<file path="src/rtl/alu_issue_queue.sv">
`default_nettype none
// +--------------------------------------------------------------------------+
// | Module   : alu_issue_queue                                               |
// | Purpose  : Command stage in front of the alu block. Buffers operand/     |
// |            opcode commands from a valid/ready producer, issues at most   |
// |            one command per cycle onto the alu a/b/o inputs and captures  |
// |            the returning result/carry/borrow into a result buffer that   |
// |            is drained by valid/ready. Issue is credit-based, so a result |
// |            always has a buffer slot when it returns. Strictly in order.  |
// | Ports    : clk, rst_n          clock / asynchronous active-low reset    |
// |            i_in_valid/o_in_ready, i_in_a, i_in_b, i_in_op  command in    |
// |            o_alu_a, o_alu_b, o_alu_o                       to alu        |
// |            i_alu_result, i_alu_c, i_alu_bo                 from alu      |
// |            o_out_valid/i_out_ready, o_out_result, o_out_c, o_out_bo      |
// |                                                            result out    |
// |            o_busy  any command queued, in flight or buffered             |
// | Revision : 1.0 - initial release                                         |
// +--------------------------------------------------------------------------+

module alu_issue_queue #(
  parameter int WIDTH   = 8,
  parameter int OPW     = 2,
  parameter int DEPTH   = 4,
  parameter int RDEPTH  = 2,
  parameter int ALU_LAT = 1
) (
  input  logic             clk,
  input  logic             rst_n,
  // command input
  input  logic             i_in_valid,
  output logic             o_in_ready,
  input  logic [WIDTH-1:0] i_in_a,
  input  logic [WIDTH-1:0] i_in_b,
  input  logic [OPW-1:0]   i_in_op,
  // alu interface
  output logic [WIDTH-1:0] o_alu_a,
  output logic [WIDTH-1:0] o_alu_b,
  output logic [OPW-1:0]   o_alu_o,
  input  logic [WIDTH-1:0] i_alu_result,
  input  logic             i_alu_c,
  input  logic             i_alu_bo,
  // result output
  output logic             o_out_valid,
  input  logic             i_out_ready,
  output logic [WIDTH-1:0] o_out_result,
  output logic             o_out_c,
  output logic             o_out_bo,
  // status
  output logic             o_busy
);

  // ------------------------------------------------------------------------
  // Derived widths and constants
  // ------------------------------------------------------------------------
  localparam int c_aw  = $clog2(DEPTH);
  localparam int c_cw  = $clog2(DEPTH) + 1;
  localparam int c_raw = $clog2(RDEPTH);
  localparam int c_rcw = $clog2(RDEPTH) + 1;
  // Credit arithmetic must hold rcnt + inflight and RDEPTH + 1 without wrap.
  localparam int c_kw  = $clog2(RDEPTH + ALU_LAT + 1) + 1;
  localparam int c_ew  = 2 * WIDTH + OPW;
  localparam int c_rw  = WIDTH + 2;

  localparam logic [c_cw-1:0]  c_depth      = c_cw'(DEPTH);
  localparam logic [c_rcw-1:0] c_rdepth_cnt = c_rcw'(RDEPTH);
  localparam logic [c_kw-1:0]  c_rdepth_crd = c_kw'(RDEPTH);

  // ------------------------------------------------------------------------
  // State
  // ------------------------------------------------------------------------
  logic [c_ew-1:0]    r_cmd_mem [DEPTH];
  logic [c_aw-1:0]    r_cmd_wptr;
  logic [c_aw-1:0]    r_cmd_rptr;
  logic [c_cw-1:0]    r_cmd_cnt;
  logic               r_in_ready;

  logic [WIDTH-1:0]   r_alu_a;
  logic [WIDTH-1:0]   r_alu_b;
  logic [OPW-1:0]     r_alu_o;

  // One valid bit per outstanding alu operation; bit 0 is set on issue.
  logic [ALU_LAT-1:0] r_pipe;

  logic [c_rw-1:0]    r_res_mem [RDEPTH];
  logic [c_raw-1:0]   r_res_wptr;
  logic [c_raw-1:0]   r_res_rptr;
  logic [c_rcw-1:0]   r_res_cnt;

  // ------------------------------------------------------------------------
  // Combinational control
  // ------------------------------------------------------------------------
  logic               w_push;
  logic               w_issue;
  logic               w_capture;
  logic               w_drain;
  logic               w_credit_ok;
  logic [c_cw-1:0]    w_cmd_cnt_nxt;
  logic [c_kw-1:0]    w_inflight;
  logic [c_kw-1:0]    w_used;
  logic [c_kw-1:0]    w_limit;
  logic [c_rw-1:0]    w_res_head;

  // in_ready is a register, so a full FIFO refuses a push even on an edge
  // where the head is issued.
  assign w_push    = i_in_valid && r_in_ready;
  assign w_drain   = (r_res_cnt != '0) && i_out_ready;
  assign w_capture = r_pipe[ALU_LAT-1];

  always_comb begin
    w_inflight = '0;
    for (int i = 0; i < ALU_LAT; i++) begin
      w_inflight = w_inflight + c_kw'(r_pipe[i]);
    end
  end

  // Every buffered or in-flight result owns a result-buffer slot. A slot
  // drained on this edge is free again before any newly issued command can
  // return (ALU_LAT >= 1), so it is credited immediately; this is what lets
  // RDEPTH = ALU_LAT + 1 sustain one command per cycle.
  assign w_used      = c_kw'(r_res_cnt) + w_inflight;
  assign w_limit     = c_rdepth_crd + c_kw'(w_drain);
  assign w_credit_ok = (w_used < w_limit);
  assign w_issue     = (r_cmd_cnt != '0) && w_credit_ok;

  assign w_cmd_cnt_nxt = r_cmd_cnt + c_cw'(w_push) - c_cw'(w_issue);

  // ------------------------------------------------------------------------
  // Command FIFO storage (data only, no reset needed)
  // ------------------------------------------------------------------------
  always_ff @(posedge clk) begin
    if (w_push) begin
      r_cmd_mem[r_cmd_wptr] <= {i_in_a, i_in_b, i_in_op};
    end
  end

  // ------------------------------------------------------------------------
  // Command FIFO control and alu operand registers
  // ------------------------------------------------------------------------
  always_ff @(posedge clk or negedge rst_n) begin
    if (!rst_n) begin
      r_cmd_wptr <= '0;
      r_cmd_rptr <= '0;
      r_cmd_cnt  <= '0;
      r_in_ready <= 1'b1;
      r_alu_a    <= '0;
      r_alu_b    <= '0;
      r_alu_o    <= '0;
    end else begin
      if (w_push) begin
        r_cmd_wptr <= r_cmd_wptr + c_aw'(1);
      end
      if (w_issue) begin
        r_cmd_rptr                  <= r_cmd_rptr + c_aw'(1);
        {r_alu_a, r_alu_b, r_alu_o} <= r_cmd_mem[r_cmd_rptr];
      end
      r_cmd_cnt  <= w_cmd_cnt_nxt;
      r_in_ready <= (w_cmd_cnt_nxt < c_depth);
    end
  end

  // ------------------------------------------------------------------------
  // In-flight tracking: the issue bit walks ALU_LAT stages; when it sits in
  // the last stage the alu result is valid at that edge.
  // ------------------------------------------------------------------------
  generate
    if (ALU_LAT == 1) begin : g_pipe_single
      always_ff @(posedge clk or negedge rst_n) begin
        if (!rst_n) begin
          r_pipe <= '0;
        end else begin
          r_pipe <= w_issue;
        end
      end
    end else begin : g_pipe_shift
      always_ff @(posedge clk or negedge rst_n) begin
        if (!rst_n) begin
          r_pipe <= '0;
        end else begin
          r_pipe <= {r_pipe[ALU_LAT-2:0], w_issue};
        end
      end
    end
  endgenerate

  // ------------------------------------------------------------------------
  // Result buffer. Storage is cleared on reset so the combinational head
  // outputs read zero until the first result lands.
  // ------------------------------------------------------------------------
  always_ff @(posedge clk or negedge rst_n) begin
    if (!rst_n) begin
      for (int i = 0; i < RDEPTH; i++) begin
        r_res_mem[i] <= '0;
      end
      r_res_wptr <= '0;
      r_res_rptr <= '0;
      r_res_cnt  <= '0;
    end else begin
      if (w_capture) begin
        r_res_mem[r_res_wptr] <= {i_alu_result, i_alu_c, i_alu_bo};
        r_res_wptr            <= r_res_wptr + c_raw'(1);
      end
      if (w_drain) begin
        r_res_rptr <= r_res_rptr + c_raw'(1);
      end
      r_res_cnt <= r_res_cnt + c_rcw'(w_capture) - c_rcw'(w_drain);
    end
  end

  assign w_res_head = r_res_mem[r_res_rptr];

  // ------------------------------------------------------------------------
  // Outputs
  // ------------------------------------------------------------------------
  assign o_in_ready   = r_in_ready;
  assign o_alu_a      = r_alu_a;
  assign o_alu_b      = r_alu_b;
  assign o_alu_o      = r_alu_o;
  assign o_out_valid  = (r_res_cnt != '0);
  assign o_out_result = w_res_head[c_rw-1:2];
  assign o_out_c      = w_res_head[1];
  assign o_out_bo     = w_res_head[0];
  assign o_busy       = (r_cmd_cnt != '0) || (r_pipe != '0) || (r_res_cnt != '0);

  // ------------------------------------------------------------------------
  // Safety properties
  // ------------------------------------------------------------------------
  a_capture_not_full: assert property (@(posedge clk) disable iff (!rst_n)
    w_capture |-> (r_res_cnt < c_rdepth_cnt));

  a_issue_not_empty: assert property (@(posedge clk) disable iff (!rst_n)
    w_issue |-> (r_cmd_cnt != '0));

  a_drain_not_empty: assert property (@(posedge clk) disable iff (!rst_n)
    w_drain |-> (r_res_cnt != '0));

endmodule

`default_nettype wire

</file>
<file path="config.mk">
export PLATFORM = ihp-sg13g2
export DESIGN_NAME = alu_issue_queue
export DESIGN_NICKNAME = d
export VERILOG_FILES = /design/src/rtl/alu_issue_queue.sv
export SDC_FILE = /design/constraint.sdc
export NUM_CORES = 1
export LEC_CHECK = 0
export BUFFER_PORTS_ARGS = -buffer_cell sg13g2_buf_2
export CORE_MARGIN = 30
export CORE_UTILIZATION = 40
export DETAILED_ROUTE_END_ITERATION = 16
export SLEW_MARGIN = 0
export SYNTH_ARGS = -nofsm -noshare
export SYNTH_HDL_FRONTEND = slang
export SYNTH_SLANG_ARGS = --single-unit
</file>
<file path="constraint.sdc">
create_clock -name clk -period 1 [get_ports clk]
set_input_delay 0.2 -clock clk [delete_from_list [all_inputs] [get_ports clk]]
set_output_delay 0.2 -clock clk [all_outputs]
set_load 0.005 [all_outputs]
</file>
==> impl_metrics.csv, run 1 <==
group,metric,value,unit
status,status,"finished with violations",
status,violations,"fanout limit, setup timing",
drt,drt-initial-drc-count,82,
finish,drive_above_1_share,28.40,%
floorplanning,rows,41,
logic_synthesis,syn_area,0.009771,mm^2
critical_path,crit_top_cell,"buf_2",
critical_path,crit_type,"register to primary output",
critical_path,worstRegToRegCells,7,
clocking,htreeDepth,5,
logic_synthesis,synth_seq_area_share,61.67,%
sta,worst_pin_slew,0.2267,ns
drt,route.metal4.wl,57,um
critical_path,startpoint_type,"register",
drt,drc,0,
floorplanning,die_area,0.04678,mm^2
sta,timing.final.crit_share,114.1,%
placed_design,dp_hpwl,12200,um
drt,vias,3218,
grt,grt-ovfl-total,0,
critical_path,cp.arrival,0.94,ns
floorplanning,dieWidth,216.3,um
drt,via_per_inst,5.606,
sta,clock.fmax,876.3,MHz
floorplanning,initial_core_util,40.41,%
finish,multi_input_area,0.003387,mm^2
sta,slew_violations,0,
clocking,numCtsBuffers,49,
logic_synthesis,synthDistinctLibCells,31,
logic_synthesis,synthCells,332,
critical_path,cp_slowest_cell,"dfrbpq_1",
grt,use_metal3,8.165,%
critical_path,critPathMaxFanout,2,
logic_synthesis,ys_ff_latch,123,
logic_synthesis,avgSynthCellArea,29.43,um^2
sta,relSlewSlack,90.96,%
critical_path,cp_slowest_stage_delay,0.17,ns
logic_synthesis,synth_common_cells,"dfrbpq_1 (123), mux2_1 (120), mux4_1 (18), buf_8 (7)",
logic_synthesis,synth.area.top_cells,"dfrbpq_1 (62%), mux2_1 (22%), mux4_1 (7.0%), buf_8 (1.7%), buf_16 (0.93%)",
clocking,clockBufferDepth,3,
sta,period_minus_slack,1.141,ns
worst_hold_path,hold_depth,2,
grt,antenna_found_initial,0,
power_and_ir_drop,power.leakage,816.2,nW
grt,grt_pass1_wl,25700,um
placed_design,dp_cells,496,
grt,grt_use_metal2,11.43,%
critical_path,path_cells,"buf_2 > or2_1 > nor2_2 > nand2_2 > buf_2",
floorplanning,coreArea,0.02418,mm^2
floorplanning,pin_count,63,
sta,hold_viol,0,
job,drv_cap,0,
floorplanning,tap_cells,0,
drt,dr_wl_metal3,7711,um
sta,tns,-2.554,ns
clocking,clock-sinks,123,
grt,top_usage_layer,"Metal2",
drt,wl_per_cell,29.58,um
logic_synthesis,yosysTopAreaCell,"dfrbpq_1",
finish,layout.nets,603,
power_and_ir_drop,powerDensity,1861,mW/mm^2
sta,fin_ws,-0.1411,ns
logic_synthesis,yosys_warnings,1,
drt,drtAntennaViolNets,0,
drt,detail_route.wirelength,16980,um
finish,areaGrowthSynthToFinish,33.56,%
power_and_ir_drop,ir_worst_vdd,0.01976,V
sta,rsz0062_at_grt,"true",
clocking,clockRootBuffer,"buf_8",
critical_path,required,0.80,ns
logic_synthesis,synth_top_area_share,61.67,%
floorplanning,fp.dieH,216.3,um
sta,setup_viol,36,
drt,wl_metal2,9212,um
critical_path,end_kind,"primary output",
placed_design,dpl_worst_slack,-0.1104,ns
placed_design,numPortBuffers,62,
placed_design,gp_congestion,0.5193,
finish,fin_cells,574,
sta,drv_fanout,1,
drt,first_pass_iters,4,
worst_hold_path,worstHoldPathType,"primary input to register",
clocking,cts_tree,"done",
logic_synthesis,yosysMostFrequentCell,"dfrbpq_1",
finish,fillers,1231,
finish,register_area,0.006029,mm^2
finish,n_antenna_cell,0,
grt,grt_pass1_vias,3686,
grt,grt_max_degree,17,
grt,grt.total_usage,4.818,%
grt,grtUsagemetal4,0,%
sta,fin_worst_skew,0.01547,ns
logic_synthesis,synth_flop_cell,"dfrbpq_1",
clocking,path_clk_slew,0.02,ns
clocking,clk_latency,0.37,ns
-- sequential cells by signal, indices dropped and copies added (netlist names) --
name / cells
o_alu_o: 2
r_res_cnt: 2
o_alu_a: 8
r_res_rptr: 1
o_in_ready: 1
r_pipe: 1
r_cmd_wptr: 2
r_cmd_rptr: 2
r_res_wptr: 1
r_cmd_cnt: 3
r_res_mem: 20
r_cmd_mem: 72
o_alu_b: 8
-- cell type report --
| class | instances | area share (%) |
|---|---|---|
| inverters | 4 | 0.1808 |
| flip-flops and latches | 123 | 46.20 |
| clock buffers | 49 | 11.53 |
| tie cells | 72 | 4.004 |
| multi-input cells | 184 | 25.96 |
| repair buffers | 137 | 11.92 |
| clock inverters | 5 | 0.2086 |
-- critical path, delay by kind of cell (launching register included) --
family / cells / cell delay (ns)
buffers and inverters: 2 / 0.17
flip-flops: 1 / 0.17
AND/OR/NAND/NOR: 3 / 0.23
-- timing repair --
item / in CTS / in global routing
endpoints found under the setup margin: 18 / 105
endpoints found under the hold margin: 0 / 20
pin swaps: 1 / 10
hold buffers: 0 / 10
resized for setup: 6 / 31
setup buffers: 5 / 9
-- path summary, 6_finish.rpt --
kind / from / to / slack [ns]
min reg2reg: r_res_wptr$_DFFE_PN0P_ / r_res_wptr$_DFFE_PN0P_ / 0.28
max reg2reg: r_res_cnt[0]$_DFF_PN0_ / o_alu_a[0]$_DFFE_PN0P_ / -0.07
min: i_in_op[1] / r_cmd_mem[3][1]$_DFFE_PP_ / 0.04
min in group asynchronous: rst_n / o_in_ready$_DFF_PN1_ / 0.09
max: r_res_cnt[0]$_DFF_PN0_ / o_busy / -0.14
max in group asynchronous: rst_n / o_alu_a[6]$_DFFE_PN0P_ / 0.61
-- metal layers --
| layer | up-vias | share of wire [%] |
|---|---|---|
| Metal1 | 1737 | - |
| Metal2 | 1469 | 54 |
| Metal3 | 12 | 45 |
| Metal4 | 0 | 0.34 |
| Metal5 | - | 0 |
-- stage by stage --
step	total power, mW	hold slack, ns	cell area [um^2]	utilization, %
finish	24.29	0.04417	13050	53.97
global placement	17.13	0.2692	10980	45.40
global route	25.37	0.005241	13050	53.97
floorplan	15.55	0.2588	10290	-
CTS	24.06	0.009507	12570	51.99
detailed placement	17.25	0.2734	10980	45.40
-- placed cells by master (no fill, tap or decap), drive strengths merged --
cell	instances
mux2	120
inv	9
and3	1
buf	176
o21ai	1
and2	1
xnor2	6
nand2b	2
nand3	2
nand4	1
nor2b	4
a22oi	2
nand2	7
tiehi	72
dfrbpq	123
nor2	6
a21oi	4
mux4	18
dlygate4sd3	10
nor3	5
or2	1
xor2	3
-- logic make-up (layout without fill, tap and decap cells) --
| family | count (synthesis) | count (layout) | share of synthesized area [%] |
|---|---|---|---|
| and+or+nand+nor | 30 | 30 | 2.934 |
| muxes | 138 | 138 | 29.30 |
| other | 1 | 72 | 0.07428 |
| buffers and inverters | 24 | 195 | 3.937 |
| xor gates and xnor gates | 9 | 9 | 1.337 |
| AOI/OAI and AO/OA | 7 | 7 | 0.7420 |
| DFF | 123 | 123 | 61.67 |
-- power by group --
part | internal [mW] | switching (mW)
clock | 4.75 | 1.84
sequential | 10.2 | 0.866
combinational | 4.33 | 2.27
Note: power is estimated with default switching activity, not from simulation.
==> run 2: changes to the inputs <==
clock period = 1.1 ns   (was 1 ns; I/O delays follow)
==> run 2 against run 1 <==
Net effect:
- the run still ends with fanout limit, setup timing unresolved
- hold slack better by 0.0058 ns
- count of clock-buffer cells in the layout stayed put
- die area is the same
- setup slack better by 0.10 ns
- sequential power decreased by 8%
- via count fell by 2.3%
- routed wire length is essentially flat
- first-iteration DRC count rose by 55%
- clock power down 8.5%
- critical path depth shrank 2
- non-clock buffer count down 22
- power decreased by 10%
- critical path type unchanged
- largest power group unchanged
==> impl_metrics.csv, run 2 (synthesized netlist as in run 1, its figures left out) <==
group,metric,value,unit
status,status,"finished with violations",
status,violations,"fanout limit, setup timing",
sta,timing.final.crit_share,103.3,%
worst_hold_path,hp-start,"i_alu_result[5]",
clocking,clockBufferDepth,3,
finish,largest_reg_flops,72,
sta,clock.fmax,879.9,MHz
floorplanning,die_area,0.04678,mm^2
placed_design,gp_congestion,0.5192,
drt,vias,3145,
sta,relSlewSlack,89.12,%
worst_hold_path,worstHoldPathType,"primary input to register",
finish,drive_above_1_share,29.17,%
power_and_ir_drop,power.leakage,837.0,nW
critical_path,cp_slowest_stage_delay,0.21,ns
clocking,path_clk_slew,0.02,ns
grt,grt_pass1_vias,3644,
critical_path,required,0.88,ns
finish,multi_input_area,0.003377,mm^2
critical_path,cp.arrival,0.92,ns
floorplanning,tap_cells,0,
drt,wl_per_cell,30.77,um
critical_path,crit_type,"register to primary output",
critical_path,r2r-start,"r_res_cnt[1]$_DFF_PN0_",
finish,layout.nets,581,
finish,largest_register,"r_cmd_mem",
floorplanning,initial_core_util,40.41,%
finish,layout_common_cells,"mux2_1 (120), dfrbpq_1 (118), buf_2 (84), tiehi (72), buf_8 (36)",
critical_path,path_delay_family,"flip-flops",
sta,drv_fanout,1,
clocking,holdBufCountCts,0,
clocking,htreeDepth,5,
power_and_ir_drop,powerDensity,1732,mW/mm^2
grt,grt_max_degree,17,
clocking,clk_latency,0.37,ns
finish,register_area,0.006035,mm^2
floorplanning,rows,41,
grt,grt-ovfl-total,0,
floorplanning,pin_count,63,
clocking,clock-sinks,123,
power_and_ir_drop,ir_worst_vdd,0.01790,V
sta,fin_ws,-0.03654,ns
clocking,cts_tree,"done",
sta,slew_violations,0,
placed_design,dp_hpwl,12140,um
placed_design,numPortBuffers,62,
placed_design,dp_cells,485,
drt,via_per_inst,5.697,
sta,hold_viol,0,
floorplanning,dieWidth,216.3,um
clocking,numCtsBuffers,49,
floorplanning,fp.dieH,216.3,um
critical_path,end_kind,"primary output",
sta,period_minus_slack,1.137,ns
grt,antenna_found_initial,0,
sta,hold_slack,0.04999,ns
sta,rsz0062_at_grt,"true",
critical_path,cp_slowest_cell,"dfrbpq_2",
critical_path,crit_buf_inv,2,
finish,fillers,1248,
grt,grt.total_usage,4.915,%
finish,mostFrequentLayoutCell,"mux2_1",
sta,fin_worst_skew,0.006429,ns
drt,drtAntennaViolNets,0,
drt,detail_route.wirelength,16980,um
floorplanning,coreArea,0.02418,mm^2
drt,drt-initial-drc-count,127,
finish,areaGrowthSynthToFinish,28.63,%
drt,drc,0,
critical_path,critPathMaxFanout,5,
drt,first_pass_iters,4,
finish,largest_registers,"r_cmd_mem x72, r_res_mem x20",
clocking,clockRootBuffer,"buf_8",
critical_path,path_cells,"buf_8 > mux2_1 > buf_2",
job,drv_cap,0,
sta,setup_viol,11,
finish,n_antenna_cell,0,
grt,grt_pass1_wl,26060,um
finish,fin_cells,552,
sta,worst_pin_slew,0.2727,ns
critical_path,crit_start,"r_res_rptr$_DFFE_PN0P_",
critical_path,startpoint_type,"register",
[run 2: cell types whose count changed in the layout (fill, tap and decap cells not counted)]
cell and delta:
buf_1 -9, buf_16 -1, buf_2 +10, buf_4 +1, buf_8 -13, dfrbpq_1 -3
dfrbpq_2 +3, dlygate4sd3_1 -10, nor2_1 +1, nor2_2 -1, nor3_1 +1, nor3_2 -1
[run 2: area by class of cell]
| class | count | share of cell area, % |
|---|---|---|
| flip-flops and latches | 123 | 48.02 |
| multi-input cells | 184 | 26.87 |
| clock buffers | 49 | 11.97 |
| repair buffers | 115 | 8.590 |
| tie cells | 72 | 4.158 |
| clock inverters | 5 | 0.2165 |
| inverters | 4 | 0.1877 |
[run 2: worst reg2reg max path, stage delays in order (launching register included)]
cell and delay (ns):
dfrbpq_2 0.18, buf_1 0.07, buf_1 0.09, o21ai_1 0.18, nand2_2 0.16, buf_4 0.15, mux2_1 0.14
[run 2: power breakdown]
group | total [mW] | switching (mW) | internal, mW
clock | 6.03 | 1.71 | 4.32
combinational | 5.58 | 1.94 | 3.64
sequential | 10.2 | 0.853 | 9.31
total | 21.8 | 4.51 | 17.3
[run 2: metrics by stage]
stage,instance area [um^2],power [mW],setup slack (ns),util [%],setup TNS (ns)
after floorplan,10290,14.14,0.1118,-,0
after global placement,10860,15.46,-0.04407,44.92,-0.5758
after detailed placement,10860,15.57,-0.04380,44.92,-0.5605
after CTS,12490,21.83,-0.05419,51.65,-0.5005
after global routing,12570,22.72,-0.09622,51.99,-1.611
final,12570,21.77,-0.03654,51.99,-0.2668
[run 2: timing repair]
| action | 4_1_cts | 5_1_grt |
|---|---|---|
| pin swaps | 3 | 7 |
| endpoints found under the setup margin | 16 | 30 |
| gates resized for setup | 9 | 11 |
| setup buffers | 7 | 6 |
[run 2: per-layer routing]
layer / part of all wire, % / up-vias / routed length (um) / global-route usage [%]
Metal2: 53 / 1448 / 9063 / 11.64
Metal1: - / 1685 / - / -
Metal4: 0.18 / 0 / 31 / 0
Metal3: 46 / 12 / 7889 / 8.345
Metal5: 0 / - / 0 / 0
[run 2: worst paths after layout]
path,depth (start not counted),endpoint,slack (ns)
setup reg to reg,6,o_alu_a[0]$_DFFE_PN0P_,0.01
setup / recovery,3,o_out_result[2],-0.04
max in group asynchronous,3,r_res_mem[16]$_DFFE_PN0P_,0.66
hold reg to reg,1,r_res_wptr$_DFFE_PN0P_,0.28
hold / removal,2,r_res_mem[17]$_DFFE_PN0P_,0.05
min in group asynchronous,1,r_cmd_cnt[2]$_DFF_PN0_,0.10
